This design was run with modified .lib files in place of the original ASAP7 PDK's. Gate delays, capacitances and power were changed (see the excerpt below), so these are not the results of the original ASAP7. The PDK's .lef, .gds and wire RC files are unchanged.

## src/rtl/ace_ccu_snoop_mux_bcast_if.sv

```systemverilog
// Snoop-side bundle of the CCU snoop dispatch stage: initiator AC/CR channels and snooper AC/CR channels.
// The slave modport is the dispatch stage; the master modport is the surrounding controllers and caches.
interface ace_ccu_snoop_mux_bcast_if #(
    parameter int unsigned NoInitiators = 2,
    parameter int unsigned NoSnoopers   = 4,
    parameter int unsigned AddrWidth    = 64
);
    logic [NoInitiators-1:0]            ini_ac_valid_i;
    logic [NoInitiators-1:0]            ini_ac_ready_o;
    logic [NoInitiators*AddrWidth-1:0]  ini_ac_addr_i;
    logic [NoInitiators*4-1:0]          ini_ac_snoop_i;
    logic [NoInitiators*3-1:0]          ini_ac_prot_i;
    logic [NoInitiators*NoSnoopers-1:0] ini_mask_i;
    logic [NoInitiators-1:0]            ini_cr_valid_o;
    logic [NoInitiators-1:0]            ini_cr_ready_i;
    logic [NoInitiators*5-1:0]          ini_cr_resp_o;
    logic [NoSnoopers-1:0]              snp_ac_valid_o;
    logic [NoSnoopers-1:0]              snp_ac_ready_i;
    logic [AddrWidth-1:0]               snp_ac_addr_o;
    logic [3:0]                         snp_ac_snoop_o;
    logic [2:0]                         snp_ac_prot_o;
    logic [NoSnoopers-1:0]              snp_cr_valid_i;
    logic [NoSnoopers-1:0]              snp_cr_ready_o;
    logic [NoSnoopers*5-1:0]            snp_cr_resp_i;

    modport slave (
        input  ini_ac_valid_i, ini_ac_addr_i, ini_ac_snoop_i, ini_ac_prot_i, ini_mask_i,
        input  ini_cr_ready_i, snp_ac_ready_i, snp_cr_valid_i, snp_cr_resp_i,
        output ini_ac_ready_o, ini_cr_valid_o, ini_cr_resp_o,
        output snp_ac_valid_o, snp_ac_addr_o, snp_ac_snoop_o, snp_ac_prot_o, snp_cr_ready_o
    );

    modport master (
        output ini_ac_valid_i, ini_ac_addr_i, ini_ac_snoop_i, ini_ac_prot_i, ini_mask_i,
        output ini_cr_ready_i, snp_ac_ready_i, snp_cr_valid_i, snp_cr_resp_i,
        input  ini_ac_ready_o, ini_cr_valid_o, ini_cr_resp_o,
        input  snp_ac_valid_o, snp_ac_addr_o, snp_ac_snoop_o, snp_ac_prot_o, snp_cr_ready_o
    );
endinterface

```

## src/rtl/ace_ccu_snoop_mux_bcast.sv

```systemverilog
// CCU snoop dispatch: round-robin AC arbitration, masked broadcast to snoopers, in-order OR-merge of CR.
// Defining CCU_SNOOP_PERF_EN adds saturating merged-CR / DataTransfer counters (perf_snoops_o, perf_dt_o).
module ace_ccu_snoop_mux_bcast #(
    parameter int unsigned NoInitiators = 2,
    parameter int unsigned NoSnoopers   = 4,
    parameter int unsigned AddrWidth    = 64,
    parameter int unsigned MaxTrans     = 4
) (
    input  logic                     clk_i,
    input  logic                     rst_ni,
    ace_ccu_snoop_mux_bcast_if.slave bus
`ifdef CCU_SNOOP_PERF_EN
    ,
    output logic [31:0]              perf_snoops_o,
    output logic [31:0]              perf_dt_o
`endif
);

    localparam int unsigned IdxW = (NoInitiators > 1) ? $clog2(NoInitiators) : 1;
    localparam int unsigned PtrW = $clog2(MaxTrans);

    typedef enum logic {
        IDLE,
        BCAST
    } state_e;

    state_e                 state_q, state_d;
    logic [IdxW-1:0]        rr_q, rr_d;
    logic [IdxW-1:0]        win;
    logic                   win_found;
    int unsigned            idx;
    logic                   ac_hs;
    logic [NoSnoopers-1:0]  win_mask;
    logic [AddrWidth-1:0]   win_addr;
    logic [3:0]             win_snoop;
    logic [2:0]             win_prot;
    logic [NoInitiators-1:0] ac_ready;

    logic [AddrWidth-1:0]   addr_q;
    logic [3:0]             snoop_q;
    logic [2:0]             prot_q;
    logic [NoSnoopers-1:0]  pend_q, pend_d;

    logic [IdxW-1:0]        fifo_ini_q  [MaxTrans];
    logic [NoSnoopers-1:0]  fifo_mask_q [MaxTrans];
    logic [PtrW:0]          wr_q, rd_q;
    logic                   full, empty;
    logic [IdxW-1:0]        head_ini;
    logic [NoSnoopers-1:0]  head_mask;

    logic [NoSnoopers-1:0]  got_q, got_d;
    logic [4:0]             acc_q, acc_d;
    logic [NoSnoopers-1:0]  cr_ready, cr_hs;
    logic                   cr_done, pop;
    logic [NoInitiators-1:0]   cr_valid;
    logic [NoInitiators*5-1:0] cr_resp;

    assign full      = (wr_q[PtrW] != rd_q[PtrW]) && (wr_q[PtrW-1:0] == rd_q[PtrW-1:0]);
    assign empty     = (wr_q == rd_q);
    assign head_ini  = fifo_ini_q[rd_q[PtrW-1:0]];
    assign head_mask = fifo_mask_q[rd_q[PtrW-1:0]];

    // First valid initiator at or after the RR pointer wins.
    always_comb begin
        win       = '0;
        win_found = 1'b0;
        idx       = 0;
        for (int unsigned k = 0; k < NoInitiators; k++) begin
            idx = 32'(rr_q) + k;
            if (idx >= NoInitiators) idx = idx - NoInitiators;
            if (!win_found && bus.ini_ac_valid_i[idx]) begin
                win       = IdxW'(idx);
                win_found = 1'b1;
            end
        end
    end

    assign win_mask  = bus.ini_mask_i[32'(win)*NoSnoopers +: NoSnoopers];
    assign win_addr  = bus.ini_ac_addr_i[32'(win)*AddrWidth +: AddrWidth];
    assign win_snoop = bus.ini_ac_snoop_i[32'(win)*4 +: 4];
    assign win_prot  = bus.ini_ac_prot_i[32'(win)*3 +: 3];
    assign ac_hs     = rst_ni && (state_q == IDLE) && !full && win_found;

    always_comb begin
        ac_ready = '0;
        if (ac_hs) ac_ready[win] = 1'b1;
    end

    always_comb begin
        state_d = state_q;
        pend_d  = pend_q;
        rr_d    = rr_q;
        case (state_q)
            IDLE: begin
                if (ac_hs) begin
                    pend_d = win_mask;
                    if (32'(win) == NoInitiators - 1) rr_d = '0;
                    else                              rr_d = win + 1'b1;
                    if (win_mask != '0) state_d = BCAST;
                end
            end
            BCAST: begin
                pend_d = pend_q & ~bus.snp_ac_ready_i;
                if (pend_d == '0) state_d = IDLE;
            end
            default: state_d = IDLE;
        endcase
    end

    always_ff @(posedge clk_i or negedge rst_ni) begin
        if (!rst_ni) begin
            state_q <= IDLE;
            rr_q    <= '0;
            pend_q  <= '0;
            addr_q  <= '0;
            snoop_q <= '0;
            prot_q  <= '0;
        end else begin
            state_q <= state_d;
            rr_q    <= rr_d;
            pend_q  <= pend_d;
            if (ac_hs) begin
                addr_q  <= win_addr;
                snoop_q <= win_snoop;
                prot_q  <= win_prot;
            end
        end
    end

    // Tracking FIFO keeps global AC order; its head owns the CR collector.
    always_ff @(posedge clk_i or negedge rst_ni) begin
        if (!rst_ni) begin
            wr_q <= '0;
            rd_q <= '0;
            for (int unsigned m = 0; m < MaxTrans; m++) begin
                fifo_ini_q[m]  <= '0;
                fifo_mask_q[m] <= '0;
            end
        end else begin
            if (ac_hs) begin
                fifo_ini_q[wr_q[PtrW-1:0]]  <= win;
                fifo_mask_q[wr_q[PtrW-1:0]] <= win_mask;
                wr_q                        <= wr_q + 1'b1;
            end
            if (pop) rd_q <= rd_q + 1'b1;
        end
    end

    always_comb begin
        cr_ready = '0;
        if (!empty) cr_ready = head_mask & ~got_q;
        cr_hs   = cr_ready & bus.snp_cr_valid_i;
        cr_done = !empty && (got_q == head_mask);
        pop     = cr_done && bus.ini_cr_ready_i[head_ini];
        acc_d   = acc_q;
        for (int unsigned j = 0; j < NoSnoopers; j++) begin
            if (cr_hs[j]) acc_d = acc_d | bus.snp_cr_resp_i[j*5 +: 5];
        end
        got_d = got_q | cr_hs;
        if (pop) begin
            got_d = '0;
            acc_d = '0;
        end
        cr_valid = '0;
        cr_resp  = '0;
        if (cr_done) begin
            cr_valid[head_ini]              = 1'b1;
            cr_resp[32'(head_ini)*5 +: 5]   = acc_q;
        end
    end

    always_ff @(posedge clk_i or negedge rst_ni) begin
        if (!rst_ni) begin
            got_q <= '0;
            acc_q <= '0;
        end else begin
            got_q <= got_d;
            acc_q <= acc_d;
        end
    end

    assign bus.ini_ac_ready_o = ac_ready;
    assign bus.snp_ac_valid_o = (state_q == BCAST) ? pend_q : '0;
    assign bus.snp_ac_addr_o  = addr_q;
    assign bus.snp_ac_snoop_o = snoop_q;
    assign bus.snp_ac_prot_o  = prot_q;
    assign bus.snp_cr_ready_o = cr_ready;
    assign bus.ini_cr_valid_o = cr_valid;
    assign bus.ini_cr_resp_o  = cr_resp;

`ifdef CCU_SNOOP_PERF_EN
    logic [31:0] perf_snoops_q, perf_dt_q;

    always_ff @(posedge clk_i or negedge rst_ni) begin
        if (!rst_ni) begin
            perf_snoops_q <= '0;
            perf_dt_q     <= '0;
        end else if (pop) begin
            if (perf_snoops_q != '1)           perf_snoops_q <= perf_snoops_q + 1'b1;
            if (acc_q[0] && perf_dt_q != '1)   perf_dt_q     <= perf_dt_q + 1'b1;
        end
    end

    assign perf_snoops_o = perf_snoops_q;
    assign perf_dt_o     = perf_dt_q;
`endif

endmodule

```

## src/flat_wrapper.sv

```systemverilog
// flat-port wrapper written by rule: the top's interface ports become plain ports
module ace_ccu_snoop_mux_bcast_flat 
#(
    parameter int unsigned NoInitiators = 2,
    parameter int unsigned NoSnoopers   = 4,
    parameter int unsigned AddrWidth    = 64,
    parameter int unsigned MaxTrans     = 4
)
  (clk_i, rst_ni, bus_ini_ac_valid_i, bus_ini_ac_addr_i, bus_ini_ac_snoop_i, bus_ini_ac_prot_i, bus_ini_mask_i, bus_ini_cr_ready_i, bus_snp_ac_ready_i, bus_snp_cr_valid_i, bus_snp_cr_resp_i, bus_ini_ac_ready_o, bus_ini_cr_valid_o, bus_ini_cr_resp_o, bus_snp_ac_valid_o, bus_snp_ac_addr_o, bus_snp_ac_snoop_o, bus_snp_ac_prot_o, bus_snp_cr_ready_o);
  ace_ccu_snoop_mux_bcast_if #(.NoInitiators(NoInitiators), .NoSnoopers(NoSnoopers), .AddrWidth(AddrWidth)) bus_i ();
  input  logic clk_i;
  input  logic rst_ni;
  input wire logic [$bits(bus_i.ini_ac_valid_i)-1:0] bus_ini_ac_valid_i;
  input wire logic [$bits(bus_i.ini_ac_addr_i)-1:0] bus_ini_ac_addr_i;
  input wire logic [$bits(bus_i.ini_ac_snoop_i)-1:0] bus_ini_ac_snoop_i;
  input wire logic [$bits(bus_i.ini_ac_prot_i)-1:0] bus_ini_ac_prot_i;
  input wire logic [$bits(bus_i.ini_mask_i)-1:0] bus_ini_mask_i;
  input wire logic [$bits(bus_i.ini_cr_ready_i)-1:0] bus_ini_cr_ready_i;
  input wire logic [$bits(bus_i.snp_ac_ready_i)-1:0] bus_snp_ac_ready_i;
  input wire logic [$bits(bus_i.snp_cr_valid_i)-1:0] bus_snp_cr_valid_i;
  input wire logic [$bits(bus_i.snp_cr_resp_i)-1:0] bus_snp_cr_resp_i;
  output wire logic [$bits(bus_i.ini_ac_ready_o)-1:0] bus_ini_ac_ready_o;
  output wire logic [$bits(bus_i.ini_cr_valid_o)-1:0] bus_ini_cr_valid_o;
  output wire logic [$bits(bus_i.ini_cr_resp_o)-1:0] bus_ini_cr_resp_o;
  output wire logic [$bits(bus_i.snp_ac_valid_o)-1:0] bus_snp_ac_valid_o;
  output wire logic [$bits(bus_i.snp_ac_addr_o)-1:0] bus_snp_ac_addr_o;
  output wire logic [$bits(bus_i.snp_ac_snoop_o)-1:0] bus_snp_ac_snoop_o;
  output wire logic [$bits(bus_i.snp_ac_prot_o)-1:0] bus_snp_ac_prot_o;
  output wire logic [$bits(bus_i.snp_cr_ready_o)-1:0] bus_snp_cr_ready_o;
  assign bus_i.ini_ac_valid_i = bus_ini_ac_valid_i;
  assign bus_i.ini_ac_addr_i = bus_ini_ac_addr_i;
  assign bus_i.ini_ac_snoop_i = bus_ini_ac_snoop_i;
  assign bus_i.ini_ac_prot_i = bus_ini_ac_prot_i;
  assign bus_i.ini_mask_i = bus_ini_mask_i;
  assign bus_i.ini_cr_ready_i = bus_ini_cr_ready_i;
  assign bus_i.snp_ac_ready_i = bus_snp_ac_ready_i;
  assign bus_i.snp_cr_valid_i = bus_snp_cr_valid_i;
  assign bus_i.snp_cr_resp_i = bus_snp_cr_resp_i;
  assign bus_ini_ac_ready_o = bus_i.ini_ac_ready_o;
  assign bus_ini_cr_valid_o = bus_i.ini_cr_valid_o;
  assign bus_ini_cr_resp_o = bus_i.ini_cr_resp_o;
  assign bus_snp_ac_valid_o = bus_i.snp_ac_valid_o;
  assign bus_snp_ac_addr_o = bus_i.snp_ac_addr_o;
  assign bus_snp_ac_snoop_o = bus_i.snp_ac_snoop_o;
  assign bus_snp_ac_prot_o = bus_i.snp_ac_prot_o;
  assign bus_snp_cr_ready_o = bus_i.snp_cr_ready_o;
  ace_ccu_snoop_mux_bcast #(.NoInitiators(NoInitiators), .NoSnoopers(NoSnoopers), .AddrWidth(AddrWidth), .MaxTrans(MaxTrans)) u_core (.clk_i(clk_i), .rst_ni(rst_ni), .bus(bus_i));
endmodule
```

## config.mk

```make
export PLATFORM = asap7
export DESIGN_NAME = ace_ccu_snoop_mux_bcast_flat
export DESIGN_NICKNAME = d
export VERILOG_FILES = /design/src/rtl/ace_ccu_snoop_mux_bcast_if.sv /design/src/rtl/ace_ccu_snoop_mux_bcast.sv /design/src/flat_wrapper.sv
export SDC_FILE = /design/constraint.sdc
export NUM_CORES = 1
export LEC_CHECK = 0
export ABC_AREA = 0
export BUFFER_PORTS_ARGS = -buffer_cell BUFx3_ASAP7_75t_R
export CELL_PAD_IN_SITES_DETAIL_PLACEMENT = 0
export CELL_PAD_IN_SITES_GLOBAL_PLACEMENT = 2
export CORE_ASPECT_RATIO = 1.75
export CORE_MARGIN = 0.75
export CORE_UTILIZATION = 34
export CORNER = TC
export DETAILED_ROUTE_END_ITERATION = 8
export PLACE_DENSITY = 0.93
export SLEW_MARGIN = 25
export SYNTH_ARGS = -nofsm -noshare
export SYNTH_HDL_FRONTEND = slang
export SYNTH_SLANG_ARGS = --single-unit
export TC_NLDM_LIB_FILES = /design/modified/asap7sc7p5t_AO_RVT_TT_nldm_211120.lib /design/modified/asap7sc7p5t_INVBUF_RVT_TT_nldm_220122.lib /design/modified/asap7sc7p5t_OA_RVT_TT_nldm_211120.lib /design/modified/asap7sc7p5t_SIMPLE_RVT_TT_nldm_211120.lib /design/modified/asap7sc7p5t_SEQ_RVT_TT_nldm_220123.lib
```

## constraint.sdc

```tcl
# times in ps, capacitances in fF
create_clock -name clk_i -period 890 [get_ports clk_i]
set_clock_uncertainty 20 [all_clocks]
set_input_delay 89 -clock clk_i [delete_from_list [all_inputs] [get_ports clk_i]]
set_output_delay 89 -clock clk_i [all_outputs]
set_load 10 [all_outputs]
```

## asap7_excerpts/config.mk

```make
# Some lines of asap7/config.mk
# A value set with ?= is a default, which the design's own settings replace.
export DONT_USE_CELLS          = *x1p*_ASAP7* *xp*_ASAP7*
export DONT_USE_CELLS          += SDF* ICG*
export IO_PLACER_H             ?= M4
export IO_PLACER_V             ?= M5
export PLACE_DENSITY ?= 0.60
export MIN_ROUTING_LAYER       ?= M2
export MIN_CLK_ROUTING_LAYER   ?= M4
export MAX_ROUTING_LAYER       ?= M7
```

## asap7_excerpts/tech.lef

```lef
# Some lines of asap7/lef/asap7_tech_1x_201209.lef
LAYER M2
  TYPE ROUTING ;
  DIRECTION HORIZONTAL ;
  WIDTH 0.018 ;
  PITCH 0.045 0.036 ;
END M2
LAYER M3
  TYPE ROUTING ;
  DIRECTION VERTICAL ;
  PITCH 0.036 ;
  WIDTH 0.018 ;
END M3
LAYER M4
  TYPE ROUTING ;
  DIRECTION HORIZONTAL ;
  PITCH 0.048 ;
  WIDTH 0.024 ;
END M4
LAYER M5
  TYPE ROUTING ;
  DIRECTION VERTICAL ;
  PITCH 0.048 ;
  WIDTH 0.024 ;
END M5
LAYER M6
  TYPE ROUTING ;
  DIRECTION HORIZONTAL ;
  PITCH 0.064 ;
  WIDTH 0.032 ;
END M6
LAYER M7
  TYPE ROUTING ;
  DIRECTION VERTICAL ;
  PITCH 0.064 ;
  WIDTH 0.032 ;
  TYPE ROUTING ;
  DIRECTION VERTICAL ;
END M7
# Some lines of asap7/lef/asap7sc7p5t_28_R_1x_220121a.lef
SITE asap7sc7p5t
  CLASS CORE ;
  SIZE 0.054 BY 0.270 ;
END asap7sc7p5t
```

## asap7_excerpts/setRC.tcl

```tcl
# Some lines of asap7/setRC.tcl
# kohm/um and fF/um, for estimates until the routed wires are extracted.
set_layer_rc -layer M2 -resistance 4.62311E-02 -capacitance 1.84542E-01
set_layer_rc -layer M3 -resistance 3.63251E-02 -capacitance 1.53955E-01
set_layer_rc -layer M4 -resistance 2.03083E-02 -capacitance 1.89434E-01
set_layer_rc -layer M5 -resistance 1.93005E-02 -capacitance 1.71593E-01
set_layer_rc -layer M6 -resistance 1.18619E-02 -capacitance 1.76146E-01
set_layer_rc -layer M7 -resistance 1.25311E-02 -capacitance 1.47030E-01
set_wire_rc -signal -resistance 3.23151E-02 -capacitance 1.73323E-01
set_wire_rc -clock -resistance 5.13971E-02 -capacitance 1.44549E-01
```

## asap7_excerpts/modified/cells.lib

```liberty
/* modified .lib: these are not the original PDK's values */
/* An excerpt, not the whole library; the values are the modified ones that the flow read. It holds,
   for a selection of cell families, the type with the most total area after synthesis (run 1). Some
   cells of the worst setup path after synthesis (run 1) are included. Delay tables are given for
   some arcs of that path, cut to the rows and columns near its slews and loads. Where several
   tables fit an arc's edges, the slowest sets its delay; tables that set no delay on this path are
   left out. The other tables are samples, cut to their first index points. Units and nominal
   conditions, the same in each file, are given once. Everything else is left out. */
/* /design/modified/asap7sc7p5t_AO_RVT_TT_nldm_211120.lib (modified) */
library (asap7sc7p5t_AO_RVT_TT_nldm_211120) {
  delay_model : table_lookup;
  capacitive_load_unit (1,ff);
  leakage_power_unit : "1pW";
  time_unit : "1ps";
  voltage_unit : "1V";
  input_threshold_pct_fall : 50;
  input_threshold_pct_rise : 50;
  nom_voltage : 0.7;
  output_threshold_pct_fall : 50;
  output_threshold_pct_rise : 50;
  slew_lower_threshold_pct_fall : 10;
  slew_lower_threshold_pct_rise : 10;
  slew_upper_threshold_pct_fall : 90;
  slew_upper_threshold_pct_rise : 90;
  lu_table_template (delay_template_7x7_x1) {
    variable_1 : input_net_transition;
    variable_2 : total_output_net_capacitance;
  }
  cell (AOI211x1_ASAP7_75t_R) {
    area : 0.17496;
    pin (Y) {
      direction : output;
      function : "(!A1 * !B * !C) + (!A2 * !B * !C)";
      max_capacitance : 46.08;
      timing () {
        related_pin : "A1";
        timing_sense : negative_unate;
        timing_type : combinational;
        cell_rise (delay_template_7x7_x1) {
          index_1 ("10, 20");
          index_2 ("1.44, 2.88, 5.76");
          values ( \
            "14.8486, 21.4537, 34.6052", \
            "16.6011, 23.2137, 36.3719" \
          );
        }
      }
    }
    pin (A1) {
      direction : input;
      capacitance : 1.20739;
    }
    pin (A2) {
      direction : input;
      capacitance : 1.33044;
    }
    pin (B) {
      direction : input;
      capacitance : 1.29459;
    }
    pin (C) {
      direction : input;
      capacitance : 1.41736;
    }
  }
  cell (AOI21x1_ASAP7_75t_R) {
    area : 0.11664;
    leakage_power () {
      value : 81.2538;
    }
    pin (Y) {
      direction : output;
      function : "(!A1 * !B) + (!A2 * !B)";
      max_capacitance : 23.04;
    }
    pin (A1) {
      direction : input;
      capacitance : 1.6354;
    }
    pin (A2) {
      direction : input;
      capacitance : 1.41603;
    }
    pin (B) {
      direction : input;
      capacitance : 1.66752;
    }
  }
}
/* /design/modified/asap7sc7p5t_INVBUF_RVT_TT_nldm_220122.lib (modified) */
library (asap7sc7p5t_INVBUF_RVT_TT_nldm_211120) {
  lu_table_template (delay_template_7x7_x1) {
    variable_1 : input_net_transition;
    variable_2 : total_output_net_capacitance;
  }
  cell (BUFx12f_ASAP7_75t_R) {
    area : 0.26244;
    pin (Y) {
      direction : output;
      function : "A";
      max_capacitance : 368.64;
      timing () {
        related_pin : "A";
        timing_sense : positive_unate;
        timing_type : combinational;
        cell_rise (delay_template_7x7_x1) {
          index_1 ("10, 20, 40");
          index_2 ("5.76, 11.52, 23.04");
          values ( \
            "16.6218, 19.1561, 23.5675", \
            "19.7901, 22.3122, 26.7269", \
            "24.5608, 27.1484, 31.6522" \
          );
        }
      }
    }
    pin (A) {
      direction : input;
      capacitance : 3.06917;
    }
  }
  cell (BUFx2_ASAP7_75t_R) {
    area : 0.0729;
    leakage_power () {
      value : 126.876;
    }
    pin (Y) {
      direction : output;
      function : "A";
      max_capacitance : 92.16;
    }
    pin (A) {
      direction : input;
      capacitance : 0.699905;
    }
  }
  cell (INVx1_ASAP7_75t_R) {
    area : 0.04374;
    leakage_power () {
      value : 24.0446;
    }
    pin (Y) {
      direction : output;
      function : "!A";
      max_capacitance : 46.08;
      timing () {
        related_pin : "A";
        timing_sense : negative_unate;
        timing_type : combinational;
        cell_rise (delay_template_7x7_x1) {
          index_1 ("5, 10, 20");
          index_2 ("0.72, 1.44");
          values ( \
            "6.90715, 9.84125", \
            "8.69936, 11.6159", \
            "11.5932, 15.2686" \
          );
        }
      }
    }
    pin (A) {
      direction : input;
      capacitance : 0.793508;
    }
  }
}
/* /design/modified/asap7sc7p5t_OA_RVT_TT_nldm_211120.lib (modified) */
library (asap7sc7p5t_OA_RVT_TT_nldm_211120) {
  lu_table_template (delay_template_7x7_x1) {
    variable_1 : input_net_transition;
    variable_2 : total_output_net_capacitance;
  }
  power_lut_template (power_template_7x7_x1) {
    variable_1 : input_transition_time;
    variable_2 : total_output_net_capacitance;
  }
  cell (OA211x2_ASAP7_75t_R) {
    area : 0.11664;
    leakage_power () {
      value : 117.25;
    }
    pin (Y) {
      direction : output;
      function : "(A1 * B * C) + (A2 * B * C)";
      max_capacitance : 92.16;
      timing () {
        related_pin : "B";
        timing_sense : positive_unate;
        timing_type : combinational;
        when : "(A1 * A2 * C)";
        cell_fall (delay_template_7x7_x1) {
          index_1 ("5, 10, 20");
          index_2 ("1.44, 2.88");
          values ( \
            "37.8972, 42.227", \
            "39.7822, 44.1483", \
            "43.3467, 47.6917" \
          );
        }
      }
      internal_power () {
        related_pin : "C";
        when : "(!A1 * A2 * B)";
        rise_power (power_template_7x7_x1) {
          index_1 ("5, 10");
          index_2 ("1.44, 2.88, 5.76");
          values ( \
            "0.178802, 0.184675, 0.192179", \
            "0.176929, 0.182935, 0.190954" \
          );
        }
      }
    }
    pin (A1) {
      direction : input;
      capacitance : 0.546663;
    }
    pin (A2) {
      direction : input;
      capacitance : 0.578937;
    }
    pin (B) {
      direction : input;
      capacitance : 0.441069;
    }
    pin (C) {
      direction : input;
      capacitance : 0.452988;
    }
  }
}
/* /design/modified/asap7sc7p5t_SIMPLE_RVT_TT_nldm_211120.lib (modified) */
library (asap7sc7p5t_SIMPLE_RVT_TT_nldm_211120) {
  lu_table_template (delay_template_7x7_x1) {
    variable_1 : input_net_transition;
    variable_2 : total_output_net_capacitance;
  }
  power_lut_template (power_template_7x7_x1) {
    variable_1 : input_transition_time;
    variable_2 : total_output_net_capacitance;
  }
  cell (AND2x2_ASAP7_75t_R) {
    area : 0.08748;
    leakage_power () {
      value : 145.292;
    }
    pin (Y) {
      direction : output;
      function : "(A * B)";
      max_capacitance : 92.16;
      timing () {
        related_pin : "B";
        timing_sense : positive_unate;
        timing_type : combinational;
        cell_rise (delay_template_7x7_x1) {
          index_1 ("20, 40, 80, 160");
          index_2 ("5.76, 11.52");
          values ( \
            "31.5809, 42.5102", \
            "36.4685, 47.3587", \
            "42.8188, 53.8319", \
            "51.2874, 62.2628" \
          );
        }
      }
    }
    pin (A) {
      direction : input;
      capacitance : 0.705656;
    }
    pin (B) {
      direction : input;
      capacitance : 0.76843;
    }
  }
  cell (NAND2x1_ASAP7_75t_R) {
    area : 0.08748;
    leakage_power () {
      value : 56.566;
    }
    pin (Y) {
      direction : output;
      function : "(!A) + (!B)";
      max_capacitance : 46.08;
      timing () {
        related_pin : "B";
        timing_sense : negative_unate;
        timing_type : combinational;
        cell_fall (delay_template_7x7_x1) {
          index_1 ("10, 20");
          index_2 ("0.72, 1.44, 2.88");
          values ( \
            "6.51498, 8.2196, 11.5316", \
            "8.17264, 10.487, 14.1966" \
          );
        }
      }
      internal_power () {
        related_pin : "B";
        rise_power (power_template_7x7_x1) {
          index_1 ("5, 10");
          index_2 ("0.72, 1.44");
          values ( \
            "0.120215, 0.124997", \
            "0.115486, 0.119232" \
          );
        }
      }
    }
    pin (A) {
      direction : input;
      capacitance : 0.970379;
    }
    pin (B) {
      direction : input;
      capacitance : 0.970524;
    }
  }
  cell (NOR2x1_ASAP7_75t_R) {
    area : 0.08748;
    leakage_power () {
      value : 47.5964;
    }
    pin (Y) {
      direction : output;
      function : "(!A * !B)";
      max_capacitance : 46.08;
      timing () {
        related_pin : "A";
        timing_sense : negative_unate;
        timing_type : combinational;
        cell_rise (delay_template_7x7_x1) {
          index_1 ("5, 10");
          index_2 ("0.72, 1.44");
          values ( \
            "9.8759, 12.8614", \
            "11.4759, 14.4849" \
          );
        }
      }
    }
    pin (A) {
      direction : input;
      capacitance : 1.14155;
    }
    pin (B) {
      direction : input;
      capacitance : 1.15959;
    }
  }
  cell (OR3x1_ASAP7_75t_R) {
    area : 0.08748;
    leakage_power () {
      value : 89.8957;
    }
    pin (Y) {
      direction : output;
      function : "(A) + (B) + (C)";
      max_capacitance : 46.08;
      timing () {
        related_pin : "B";
        timing_sense : positive_unate;
        timing_type : combinational;
        cell_fall (delay_template_7x7_x1) {
          index_1 ("5, 10, 20");
          index_2 ("0.72, 1.44, 2.88");
          values ( \
            "22.4928, 25.4439, 30.2965", \
            "23.4279, 26.3681, 31.2371", \
            "25.3922, 28.3336, 33.1998" \
          );
        }
      }
    }
    pin (A) {
      direction : input;
      capacitance : 0.585594;
    }
    pin (B) {
      direction : input;
      capacitance : 0.547531;
    }
    pin (C) {
      direction : input;
      capacitance : 0.547815;
    }
  }
  cell (TIEHIx1_ASAP7_75t_R) {
    area : 0.04374;
    leakage_power () {
      value : 0.429648;
    }
    pin (H) {
      direction : output;
      function : "1";
    }
  }
  cell (XNOR2x2_ASAP7_75t_R) {
    area : 0.16038;
    leakage_power () {
      value : 165.576;
    }
    pin (Y) {
      direction : output;
      function : "(A * B) + (!A * !B)";
      max_capacitance : 92.16;
      timing () {
        related_pin : "A";
        timing_sense : positive_unate;
        timing_type : combinational;
        when : "B";
        cell_rise (delay_template_7x7_x1) {
          index_1 ("5, 10, 20");
          index_2 ("1.44, 2.88");
          values ( \
            "19.4394, 22.72", \
            "20.4643, 23.7446", \
            "22.46, 25.7294" \
          );
        }
      }
    }
    pin (A) {
      direction : input;
      capacitance : 1.36172;
    }
    pin (B) {
      direction : input;
      capacitance : 1.31649;
    }
  }
}
/* /design/modified/asap7sc7p5t_SEQ_RVT_TT_nldm_220123.lib (modified) */
library (asap7sc7p5t_SEQ_RVT_TT_nldm_220123) {
  lu_table_template (delay_template_7x7) {
    variable_1 : input_net_transition;
    variable_2 : total_output_net_capacitance;
  }
  power_lut_template (passive_power_template_7x1) {
    variable_1 : input_transition_time;
  }
  cell (DFFASRHQNx1_ASAP7_75t_R) {
    area : 0.37908;
    leakage_power () {
      value : 225.073;
    }
    pin (QN) {
      direction : output;
      function : "IQN";
      max_capacitance : 46.08;
      timing () {
        related_pin : "CLK";
        timing_sense : non_unate;
        timing_type : rising_edge;
        cell_rise (delay_template_7x7) {
          index_1 ("5, 10");
          index_2 ("1.44, 2.88, 5.76");
          values ( \
            "36.7072, 42.251, 51.4207", \
            "37.8271, 43.3748, 52.545" \
          );
        }
      }
    }
    pin (CLK) {
      direction : input;
      capacitance : 0.564737;
      internal_power () {
        when : "(!D * !RESETN * !SETN * !QN)";
        rise_power (passive_power_template_7x1) {
          index_1 ("5, 10, 20");
          values ( \
            "0.226962, 0.224492, 0.220344" \
          );
        }
      }
    }
    pin (D) {
      direction : input;
      capacitance : 0.685248;
    }
    pin (RESETN) {
      direction : input;
      capacitance : 0.902544;
    }
    pin (SETN) {
      direction : input;
      capacitance : 1.31693;
    }
    ff (IQN,IQNN) {
      clear : "!SETN";
      clocked_on : "CLK";
      next_state : "!D";
      preset : "!RESETN";
    }
  }
}
```

# results with the modified .lib
# [After elaboration in Yosys (flattened, before gate mapping)]
# Index checks and enable logic that the tools add are counted.
[totals] ff_bits=112 output_inout_bits=93
[op_classes] n_addsub=7 multipliers=2 n_lt_le_gt_ge=11 eq_ne=5 shift=6 n_mux=46 n_bitwise=14 n_reduce_logical=16
[op_table] cell="$shiftx A128 B8 Y64" n=1
[op_table] cell="$lt A32 B2 Y1 const B" n=2
[op_table] cell="$mux W32" n=2
[op_table] cell="$neg A4 Y34" n=1
[op_table] cell="$shift A5 B34 Y10 const A" n=1
[op_table] cell="$shiftx A5 B34 Y10" n=1
[op_table] cell="$ge A32 B2 Y1 const B" n=1
[op_table] cell="$sub A32 B2 Y32 const B" n=1
[op_table] cell="$mux W4" n=7
[op_table] cell="$mux W5" n=5
[op_table] cell="$or A5 B5 Y5" n=4
[op_table] cell="$mux W1" n=19
[op_table] cell="$bwmux W16" n=1
[op_table] cell="$shiftx A8 B4 Y4" n=2
[op_table] cell="$and A4 B4 Y4" n=3
[op_table] cell="$and A10 B10 Y10" n=1
[op_table] cell="$logic_and A1 B1 Y1" n=10
[op_table] cell="$mux W10" n=1
[op_table] cell="$bmux W4 S2" n=1
[op_table] cell="$demux W4 S2" n=1
[op_table] cell="$not A4 Y4" n=2
[op_table] cell="$pmux W4 S2" n=1
[op_table] cell="$add A3 B1 Y3 const B" n=2
[op_table] cell="$ge A3 B3 Y1 const B" n=2
[op_table] cell="28 further kinds" n=35

# [Longest topological paths before layout]
# Gate-level depths: netlist (run 1).
[depth] word_depth=15 ltp_mapped=9

# [Worst setup path before layout (run 1)]
# No wires, ideal clock.
[synth_path] path_kind="register to output" startpoint="register u_core.rd_q[1]" endpoint="output port bus_ini_cr_resp_o[0]" arrival_time_ps=300.8 slack_ps=480.2 stages_incl_launch_ff=10 path_buffers=3 cell_sequence="DFFASRHQNx1 -> BUFx12f -> BUFx12f -> NAND2x1 -> OA211x2 -> OR3x1 -> AOI211x1 -> AND3x1 -> BUFx3 -> AND2x2"
[synth_between] elab_chain_len=9 word_cells_on_any_way=17
[synth_rtl] item="from (decl)" line_no="ace_ccu_snoop_mux_bcast.sv:46" text="logic [PtrW:0] wr_q, rd_q;"
[synth_rtl] item="from (signal assigned)" line_no="ace_ccu_snoop_mux_bcast.sv:145" text="if (pop) rd_q <= rd_q + 1'b1;"
[synth_rtl] item="$not A2 Y3 (not written as such)" line_no="ace_ccu_snoop_mux_bcast.sv:60, ace_ccu_snoop_mux_bcast.sv:61"
[synth_rtl] item="$bmux W1 S2" line_no="ace_ccu_snoop_mux_bcast.sv:60" text="assign head_ini = fifo_ini_q[rd_q[PtrW-1:0]];"
[synth_rtl] item="$mux W1 (not written as such) (2 in series)" line_no="ace_ccu_snoop_mux_bcast.sv:60"
[synth_rtl] item="$mul A1 B3 Y4" line_no="ace_ccu_snoop_mux_bcast.sv:168" text="cr_resp[32'(head_ini)*5 +: 5] = acc_q;"
[synth_rtl] item="$neg A4 Y34" line_no="ace_ccu_snoop_mux_bcast.sv:168"
[synth_rtl] item="$shiftx A5 B34 Y10 or $shift A5 B34 Y10 (tied branches)" line_no="ace_ccu_snoop_mux_bcast.sv:168"
[synth_rtl] item="$and A10 B10 Y10 (no source line)"
[synth_rtl] item="$mux W10 *" line_no="ace_ccu_snoop_mux_bcast.sv:166" text="if (cr_done) begin"
[synth_rtl] item="to (decl)" line_no="flat_wrapper.sv:24" text="output wire logic [$bits(bus_i.ini_cr_resp_o)-1:0] bus_ini_cr_resp_o;"
# Mark *: on every way between the ends. The rest lies on a longest branch, timed or not. The select of a mux whose other input is x is not followed.

# [Worst setup path after layout (run 1)]
[layout_path] startpoint="register u_core.rd_q[1]" endpoint="output port bus_ini_cr_resp_o[5]"
# The elaborated chain is that of the path after synthesis.

# [The excerpt's cells in the synthesized netlist (run 1)]
[synth_cells_by_type] cell="DFFASRHQNx1" n=112 area_um2=42.457
[synth_cells_by_type] cell="OA211x2" n=81 area_um2=9.448
[synth_cells_by_type] cell="NAND2x1" n=100 area_um2=8.748
[synth_cells_by_type] cell="AOI21x1" n=74 area_um2=8.631
[synth_cells_by_type] cell="INVx1" n=167 area_um2=7.305
[synth_cells_by_type] cell="BUFx2" n=39 area_um2=2.843
[synth_cells_by_type] cell="AND2x2" n=22 area_um2=1.925
[synth_cells_by_type] cell="OR3x1" n=10 area_um2=0.875
[synth_cells_by_type] cell="XNOR2x2" n=5 area_um2=0.802
[synth_cells_by_type] cell="NOR2x1" n=9 area_um2=0.787
[synth_cells_by_type] cell="AOI211x1" n=3 area_um2=0.525
[synth_cells_by_type] cell="BUFx12f" n=2 area_um2=0.525
[synth_cells_by_type] cell="TIEHIx1" n=1 area_um2=0.044
[synth_cells_by_type] cell="types not in the excerpt (22)" n=102 area_um2=11.591
[synth_cells_by_type] cell="all cells" n=727 area_um2=96.505

# [Worst setup path after synthesis (run 1), arc by arc]
# No wires, ideal clock.
[synth_path_start] path_kind="register to output" launch_clock_arrival_ps=0.0
[synth_path_arcs] cell="DFFASRHQNx1" arc="CLK to QN" edges="rise to rise" input_transition_ps=0.0 load_cap_fF=4.43 arc_delay_ps=46.1 t_out_ps=46.1
[synth_path_arcs] cell="BUFx12f" arc="A to Y" edges="rise to rise" input_transition_ps=33.9 load_cap_fF=10.76 arc_delay_ps=25.3 t_out_ps=71.4
[synth_path_arcs] cell="BUFx12f" arc="A to Y" edges="rise to rise" input_transition_ps=13.8 load_cap_fF=8.20 arc_delay_ps=18.9 t_out_ps=90.3
[synth_path_arcs] cell="NAND2x1" arc="B to Y" edges="rise to fall" input_transition_ps=11.2 load_cap_fF=0.43 arc_delay_ps=6.0 t_out_ps=96.3
[synth_path_arcs] cell="OA211x2" arc="B to Y" edges="fall to fall" input_transition_ps=6.5 load_cap_fF=2.28 arc_delay_ps=41.0 t_out_ps=137.3
[synth_path_arcs] cell="OR3x1" arc="B to Y" edges="fall to fall" input_transition_ps=19.9 load_cap_fF=2.54 arc_delay_ps=32.0 t_out_ps=169.3
[synth_path_arcs] cell="AOI211x1" arc="A1 to Y" edges="fall to rise" input_transition_ps=19.6 load_cap_fF=2.92 arc_delay_ps=23.3 t_out_ps=192.6
[synth_path_arcs] cell="AND3x1" arc="B to Y" edges="rise to rise" input_transition_ps=36.8 load_cap_fF=0.82 arc_delay_ps=28.1 t_out_ps=220.7
[synth_path_arcs] cell="BUFx3" arc="A to Y" edges="rise to rise" input_transition_ps=13.3 load_cap_fF=13.84 arc_delay_ps=35.0 t_out_ps=255.7
[synth_path_arcs] cell="AND2x2" arc="B to Y" edges="rise to rise" input_transition_ps=43.4 load_cap_fF=10.00 arc_delay_ps=45.0 t_out_ps=300.8
[synth_path_end] arrival_time_ps=300.8 t_required_ps=781.0 slack_ps=480.2

# results with the modified .lib
==> results of run 1 <==
[cell families (layout without fill, tap and decap cells)]
family | Yosys count | in the layout | synth area share [%]
buffers and inverters | 215 | 467 | 11.7
other | 1 | 112 | 0.0453
AO/OA/AOI/OAI | 232 | 232 | 27.9
AND/OR/NAND/NOR | 158 | 158 | 14.9
flip-flops | 112 | 112 | 44.0
XOR/XNOR | 9 | 9 | 1.50
[state kept, by name, indices dropped and copies added (netlist names)]
name and flops:
u_core.bus.snp_ac_addr_o 64, u_core.rd_q 3, u_core.rr_q 1, u_core.wr_q 3, u_core.pend_q 4, u_core.fifo_mask_q 16, u_core.got_q 4, u_core.bus.snp_ac_prot_o 3
u_core.fifo_ini_q 4, u_core.state_q 1, u_core.bus.snp_ac_snoop_o 4, u_core.acc_q 5
[cell usage in the layout, fill, tap and decap left out, types with 9 or more instances in the layout]
cell / instances
NAND2x1: 100
OA211x2: 81
DFFASRHQNx1: 112
BUFx3: 276
AO21x1: 18
TIEHIx1: 112
AND2x2: 22
BUFx8: 11
NOR2x1: 9
INVx1: 167
OR3x1: 10
AOI21x1: 74
OA21x2: 32
[metal layers]
metal,vias up,GRT usage [%]
M1,2942,-
M2,4007,16.6
M3,439,17.1
M4,148,4.57
M5,6,4.39
M6,4,0
M7,-,0
[cell type report]
| cell class | instances | area, sq um |
|---|---|---|
| timing repair buffer | 282 | 25.6 |
| fill | 1506 | 150 |
| tie | 112 | 4.90 |
| inverter | 169 | 7.42 |
| tap | 164 | 4.78 |
| clock inverter | 2 | 0.175 |
| clock buffer | 14 | 2.54 |
| sequential | 112 | 42.5 |
| multi-input combinational | 399 | 42.7 |
[metrics by stage]
stage               power, mW  worst slack, ps  std cells  instance area, sq um
finish                   1.05              364       1254                   131
global route             1.08              348       1254                   131
CTS                      1.05              362       1252                   130
detailed placement      0.956              416       1236                   127
global placement        0.953              420       1236                   127
floorplan               0.842              480        838                   101
[worst paths after layout]
check | endpoint | slack (ps) | depth (start not counted)
worst max register to register | u_core.bus.snp_ac_addr_o[10] | 476 | 6
worst min-delay path | u_core.bus.snp_ac_addr_o[8] | 20 | 1
worst max-delay path | bus_ini_cr_resp_o[5] | 364 | 7
worst min register to register | u_core.bus.snp_ac_addr_o[8] | 20 | 1
max in group asynchronous | u_core.bus.snp_ac_addr_o[19] | 666 | 2
min in group asynchronous | u_core.bus.snp_ac_addr_o[60] | 32 | 1
[worst reg2reg max path: cells and delay by family (launching register included)]
family / cells / stage delay, ps
compound gates: 4 / 194
flops: 1 / 86
buf+inv: 1 / 57
xor+xnor: 1 / 42
[power by group]
group          internal [mW]  leakage (nW)  switching [mW]  total [mW]
combinational          0.193          58.6           0.451       0.644
sequential             0.222          16.4          0.0852       0.307
clock                 0.0347          3.39          0.0606      0.0953
==> run metrics, run 1 <==
CTS tree=built; DIE WIDTH=14.2 um; worst path arrival time=417 ps; clock sink count=112; final max-slew violation count=0; I/O pins=about 280; start of the worst register-to-register path=u_core.rd_q[1]; min Tclk post-route=526 ps; hold path startpoint=u_core.bus.snp_ac_addr_o[8]; YS warnings=1; Synth Flop Type=DFFASRHQNx1; total detailed-routing wirelength=between 2 and 2.5 mm; Clock Latency Late Sink=60 ps; leakage power=78.3 nW; Resized Gates After CTS=0; CP max-delay cell=DFFASRHQNx1; CP Class=flip-flop to output port; Peak VDD IR=2.15 mV; pin count of the biggest net entering global routing=137; layout cell share with drive strength beyond 1=42.3%; top area cells in the synthesized netlist=DFFASRHQNx1, OA211x2, NAND2x1, AOI21x1, INVx1; Overflow after GRT=0; antenna viol nets, final=0; end-of-flow core utilization=46.5%; Max H-tree Level=3; outcome=complete, no violations; Top delay family on crit path=compound AO/OA/AOI/OAI gates; max_cap viols=0; diode count=0; worst relative slew slack=28.3%; Net count, final=between 1000 and 1500; WL per Instance=1.90 um; M3 WL post-DR=1.12 mm; library cells used by synthesis=35; Syn Area/Cell=0.133 sq um; core area=281 sq um; die area=339 sq um; Total GRT Usage=8.63%; DR DRC count=0; worst hold path type=flip-flop to flip-flop; number of DRC markers in iteration 0=172; Max stage delay on crit path=about 86 ps; register bit total from synthesis=between 100 and 150; crit path cell chain=INVx2 > AO21x1 > OA22x2 > AND5x1 > OA211x2 > AND2x4 > BUFx3; IO Port Bufs=around 280; worst path bufs/invs=2; RSZ-0062 raised after global routing=false; Mapped Area=96.5 sq um; Hold Fails Final Rpt=0; most common cell in the netlist=INVx1; post-CTS setup buffer count=0; Pre-antenna DRT Iters=4; Via density=6.02; WP data required=about 800 ps; clock slew at reported path FFs=between 20 and 25 ps; critical path startpoint category=flip-flop; number of global-route vias before repair=6932; CTS Hold Bufs=0; slew of the pin with the lowest slew margin=230 ps; final worst path period share=between 50% and 60%; TritonCTS Buffers=9; routed length on M4=285 um; PwrDens=between 8000 and 9000 nW/um^2; DP Wirelength=1.85 mm; P&R area growth vs syn=35.3%; clk buf depth=2; Vias=between 7000 and 8000; Setup TNS=0 ps; final setup fails=0; CTS root buf=BUFx8; global placement routability congestion=approximately 0.56; Hold WS=between 20 and 25 ps; ys async rst share=100%; cell taking the most area after synthesis=DFFASRHQNx1; sequential fraction of the synthesis area=44.0%; synth cell count leaders=INVx1, DFFASRHQNx1, NAND2x1; initial core utilization=34.3%; post-synth top area share=between 40% and 50%; Die Y-Extent=23.8 um; Mapped Cells=727; Setup crit end kind=output port; worst-path fanout max=20; Core Rows=a little over 80; first-pass GRT wire length=around 3.6 mm; FMAX=about 1.9 GHz; Critical Path Start=u_core.rd_q[1]; wl on M2=777 um
(Power assumes the default switching activity.)
==> run 2, diff against run 1 <==
--- a/config.mk
+++ b/config.mk
@@ -5,16 +5,16 @@
 export SDC_FILE = /design/constraint.sdc
 export NUM_CORES = 1
 export LEC_CHECK = 0
-export ABC_AREA = 0
+export ABC_AREA = 1
 export BUFFER_PORTS_ARGS = -buffer_cell BUFx3_ASAP7_75t_R
 export CELL_PAD_IN_SITES_DETAIL_PLACEMENT = 0
 export CELL_PAD_IN_SITES_GLOBAL_PLACEMENT = 2
 export CORE_ASPECT_RATIO = 1.75
 export CORE_MARGIN = 0.75
-export CORE_UTILIZATION = 34
+export CORE_UTILIZATION = 29
 export CORNER = TC
 export DETAILED_ROUTE_END_ITERATION = 8
-export PLACE_DENSITY = 0.93
+export PLACE_DENSITY = 0.84
 export SLEW_MARGIN = 25
 export SYNTH_ARGS = -nofsm -noshare
 export SYNTH_HDL_FRONTEND = slang
==> constraint.sdc (replaced) <==
# times in ps, capacitances in fF
create_clock -name clk_i -period 440 [get_ports clk_i]
set_clock_uncertainty 20 [all_clocks]
set_input_delay 44 -clock clk_i [delete_from_list [all_inputs] [get_ports clk_i]]
set_output_delay 44 -clock clk_i [all_outputs]
set_load 10 [all_outputs]
# results with the modified .lib
==> run metrics, run 2 <==
PwrDens=15000 nW/um^2 (was 8010 nW/um^2); cell taking the most area after synthesis=DFFASRHQNx1 (unchanged); most common cell in the netlist=AO21x1 (was INVx1); core area=353 sq um (was 281 sq um); DIE WIDTH=15.8 um (was 14.2 um); Top delay family on crit path=simple AND/OR/NAND/NOR gates (was compound AO/OA/AOI/OAI gates); TritonCTS Buffers=9 (unchanged); share of power burned in combinational logic=66.8% (was 61.5%); pin count of the biggest net entering global routing=110 (was 137); fillers=1825 (was 1506); Via density=5.65 (was 6.02); CTS tree=built (unchanged); Psw=1.28 mW (was 596 uW); Clock power frac=9.2% (was 9.1%); critical path startpoint category=flip-flop (unchanged); library cells used by synthesis=29 (was 35); global placement routability congestion=0.557 (was 0.559); post-synthesis adder-cell area fraction=0% (unchanged); largest family of logic cells by synthesized area=simple AND/OR/NAND/NOR gates (was compound AO/OA/AOI/OAI gates); final max-slew violation count=0 (unchanged); cell internal pwr=905 uW (was 449 uW); Inst Count DP=1355 (was 1236); Setup crit end kind=output port (unchanged); pre-CTS setup slack=58.5 ps (was 416 ps); Compound-Gate Fraction of Synth Area=17.7% (was 27.9%); end-of-flow core utilization=41.3% (was 46.5%); FMAX=2.39 GHz; Mapped Area=103 sq um (was 96.5 sq um); Setup TNS=0 ps (unchanged); Net count, final=1459 (was 1269); IO Port Bufs=276 (unchanged); die area=416 sq um (was 339 sq um); slew of the pin with the lowest slew margin=185 ps (was 230 ps); most common cell after layout, fill and taps aside=BUFx3 (unchanged); antenna viol nets, final=0 (unchanged); Core Rows=92 (was 82); crit path cell chain=BUFx6f > BUFx3 > NAND2x1 > NAND2x1 > NAND2x1 > NAND3x1 > NAND2x1 > INVx1 > NAND3x1 > NOR2x2 > NAND2x2 > NOR2x1 > BUFx3 (was INVx2 > AO21x1 > OA22x2 > AND5x1 > OA211x2 > AND2x4 > BUFx3); post-synth top area share=41.2% (was 44.0%); CP Class=flip-flop to output port (unchanged); Layout Cells excl Fill=1464 (was 1254); Reg area=42.5 sq um (unchanged); Pre-antenna DRT Iters=4 (unchanged); worst path bufs/invs=4 (was 2); Seq pwr share=24.0% (was 29.3%); Total GRT Usage=7.91% (was 8.63%); CP max-delay cell=DFFASRHQNx1 (unchanged); RSZ-0062 raised after global routing=false (unchanged); WL per Instance=1.83 um (was 1.90 um); final worst path period share=95.0%; xor and xnor area share after synthesis=1.43% (was 1.50%); simple-gate share of the synthesized area=30.6% (was 14.9%); DP Wirelength=2.06 mm (was 1.85 mm); ys async rst share=100% (unchanged); Max stage delay on crit path=46 ps (was 86 ps); P&R area growth vs syn=41.3% (was 35.3%); Die Y-Extent=26.4 um (was 23.8 um); clock sink count=112 (unchanged); sequential fraction of the synthesis area=41.2% (was 44.0%); max reg flops=64 (unchanged); YS warnings=1 (unchanged); top area cells in the synthesized netlist=DFFASRHQNx1, AO21x1, AND2x2, NAND2x1, INVx1 (was DFFASRHQNx1, OA211x2, NAND2x1, AOI21x1, INVx1); number of DRC markers in iteration 0=144 (was 172); outcome=complete, no violations (unchanged); first-pass GRT wire length=4.12 mm (was 3.60 mm); Peak VDD IR=3.83 mV (was 2.15 mV); Syn Area/Cell=0.126 sq um (was 0.133 sq um); clock slew at reported path FFs=24 ps (was 22 ps); CTS root buf=BUFx8 (unchanged); Max H-tree Level=3 (unchanged); register bit total from synthesis=112 (unchanged); layout cell share with drive strength beyond 1=45.0% (was 42.3%); worst-path fanout max=14 (was 20); CP most frequent cell=NAND2x1; synth cell count leaders=AO21x1, AND2x2, INVx1 (was INVx1, DFFASRHQNx1, NAND2x1); Vias=8272 (was 7546); max_cap viols=0 (unchanged); final setup margin=21.9 ps (was 364 ps); worst relative slew slack=42.3% (was 28.3%); Mapped Cells=817 (was 727); switching part of the total=58.6% (was 57.0%); diode count=0 (unchanged); DR DRC count=0 (unchanged); Hold Fails Final Rpt=0 (unchanged); worst path arrival time=354 ps (was 417 ps); worst hold path type=input pin to flip-flop (was flip-flop to flip-flop); clk buf depth=2 (unchanged); min Tclk post-route=418 ps; Clock Latency Late Sink=62 ps (was 60 ps); Synth Flop Type=DFFASRHQNx1 (unchanged); leakage power=90.2 nW (was 78.3 nW); I/O pins=277 (unchanged); total detailed-routing wirelength=2.67 mm (was 2.39 mm); multi-input gate area in the final layout=51.2 sq um (was 42.7 sq um); initial core utilization=29.2% (was 34.3%); Overflow after GRT=0 (unchanged); WP data required=376 ps (was 781 ps); final setup fails=0 (unchanged); most frequent cells in the layout=BUFx3, AO21x1, AND2x2 (was BUFx3, INVx1, DFFASRHQNx1, TIEHIx1, NAND2x1); overall power=2.19 mW (was 1.05 mW); number of global-route vias before repair=8237 (was 6932)
-- run 2: cell count changes after synthesis, moves of 6 or more --
cell,delta
AND2x2,+126
NAND3x1,+23
BUFx6f,+6
OA211x2,-81
AO21x1,+154
NAND2x1,-13
NOR2x1,+16
BUFx2,-8
INVx1,-53
OA21x2,-26
AOI21x1,-61
OR4x1,+9
OR3x1,+14
-- run 2: cells by family after synthesis --
group	Yosys count
simple gates	332
xor+xnor	9
buf+inv	163
compound gates	200
other cells	1
flops	112
-- run 2: power groups by stage --
stage | sequential (mW) | combinational (mW) | clock (mW)
final | 0.526 | 1.46 | 0.201
after detailed placement | 0.548 | 1.43 | 0
after CTS | 0.532 | 1.46 | 0.206
after floorplan | 0.501 | 1.24 | 0
after global routing | 0.536 | 1.52 | 0.214
after global placement | 0.546 | 1.43 | 0
-- run 2: worst reg2reg max path, stage delays in order (launching register included) --
cell         delay, ps
DFFASRHQNx1         45
BUFx6f              26
BUFx3               24
XNOR2x1             23
NAND2x1             10
OR2x2               21
AND3x4              24
NAND2x2             18
BUFx3               61
AND2x2              62
AO21x1              13
-- run 2: area by class of cell --
cell class | instances | area share [%]
clock inverter | 4 | 0.581
tie | 112 | 3.36
multi-input combinational | 541 | 35.2
tap | 184 | 3.69
timing repair buffer | 380 | 22.8
sequential | 112 | 29.2
clock buffer | 12 | 1.55
inverter | 119 | 3.68
-- run 2: worst paths after layout --
check,end,slack [ps],startpoint,depth (start not counted)
worst min-delay path,u_core.acc_q[2],3,bus_snp_cr_resp_i[17],5
worst min register to register,u_core.fifo_mask_q[3],26,u_core.fifo_mask_q[3],2
max in group asynchronous,u_core.bus.snp_ac_addr_o[5],250,rst_ni,5
worst max-delay path,bus_ini_cr_resp_o[5],22,u_core.rd_q[0],13
min in group asynchronous,u_core.bus.snp_ac_addr_o[0],6,rst_ni,3
worst max register to register,u_core.bus.snp_ac_addr_o[1],81,u_core.rd_q[0],10
-- run 2: metrics by stage --
stage	hold WS (ps)	instance area (sq um)
2_1_floorplan	10.2	108
4_1_cts	0.505	144
5_1_grt	0.659	146
3_3_place_gp	27.2	135
6_report	2.82	146
3_5_place_dp	27.2	135
-- run 2: repair_timing --
item | CTS | global route
setup buffers | 3 | 3
setup endpoints to repair | 12 | 1
hold buffers | 82 | 3
gates resized for setup | 0 | 0
endpoints found under the hold margin | 81 | 3
-- run 2: metal layers --
metal	vias to the layer above	track usage (%)	wire, um
M6	0	0	0
M3	414	17.9	1420
M2	4370	14.2	888
M4	127	3.50	251
M1	3361	-	-
M7	-	0	0
M5	0	2.73	114
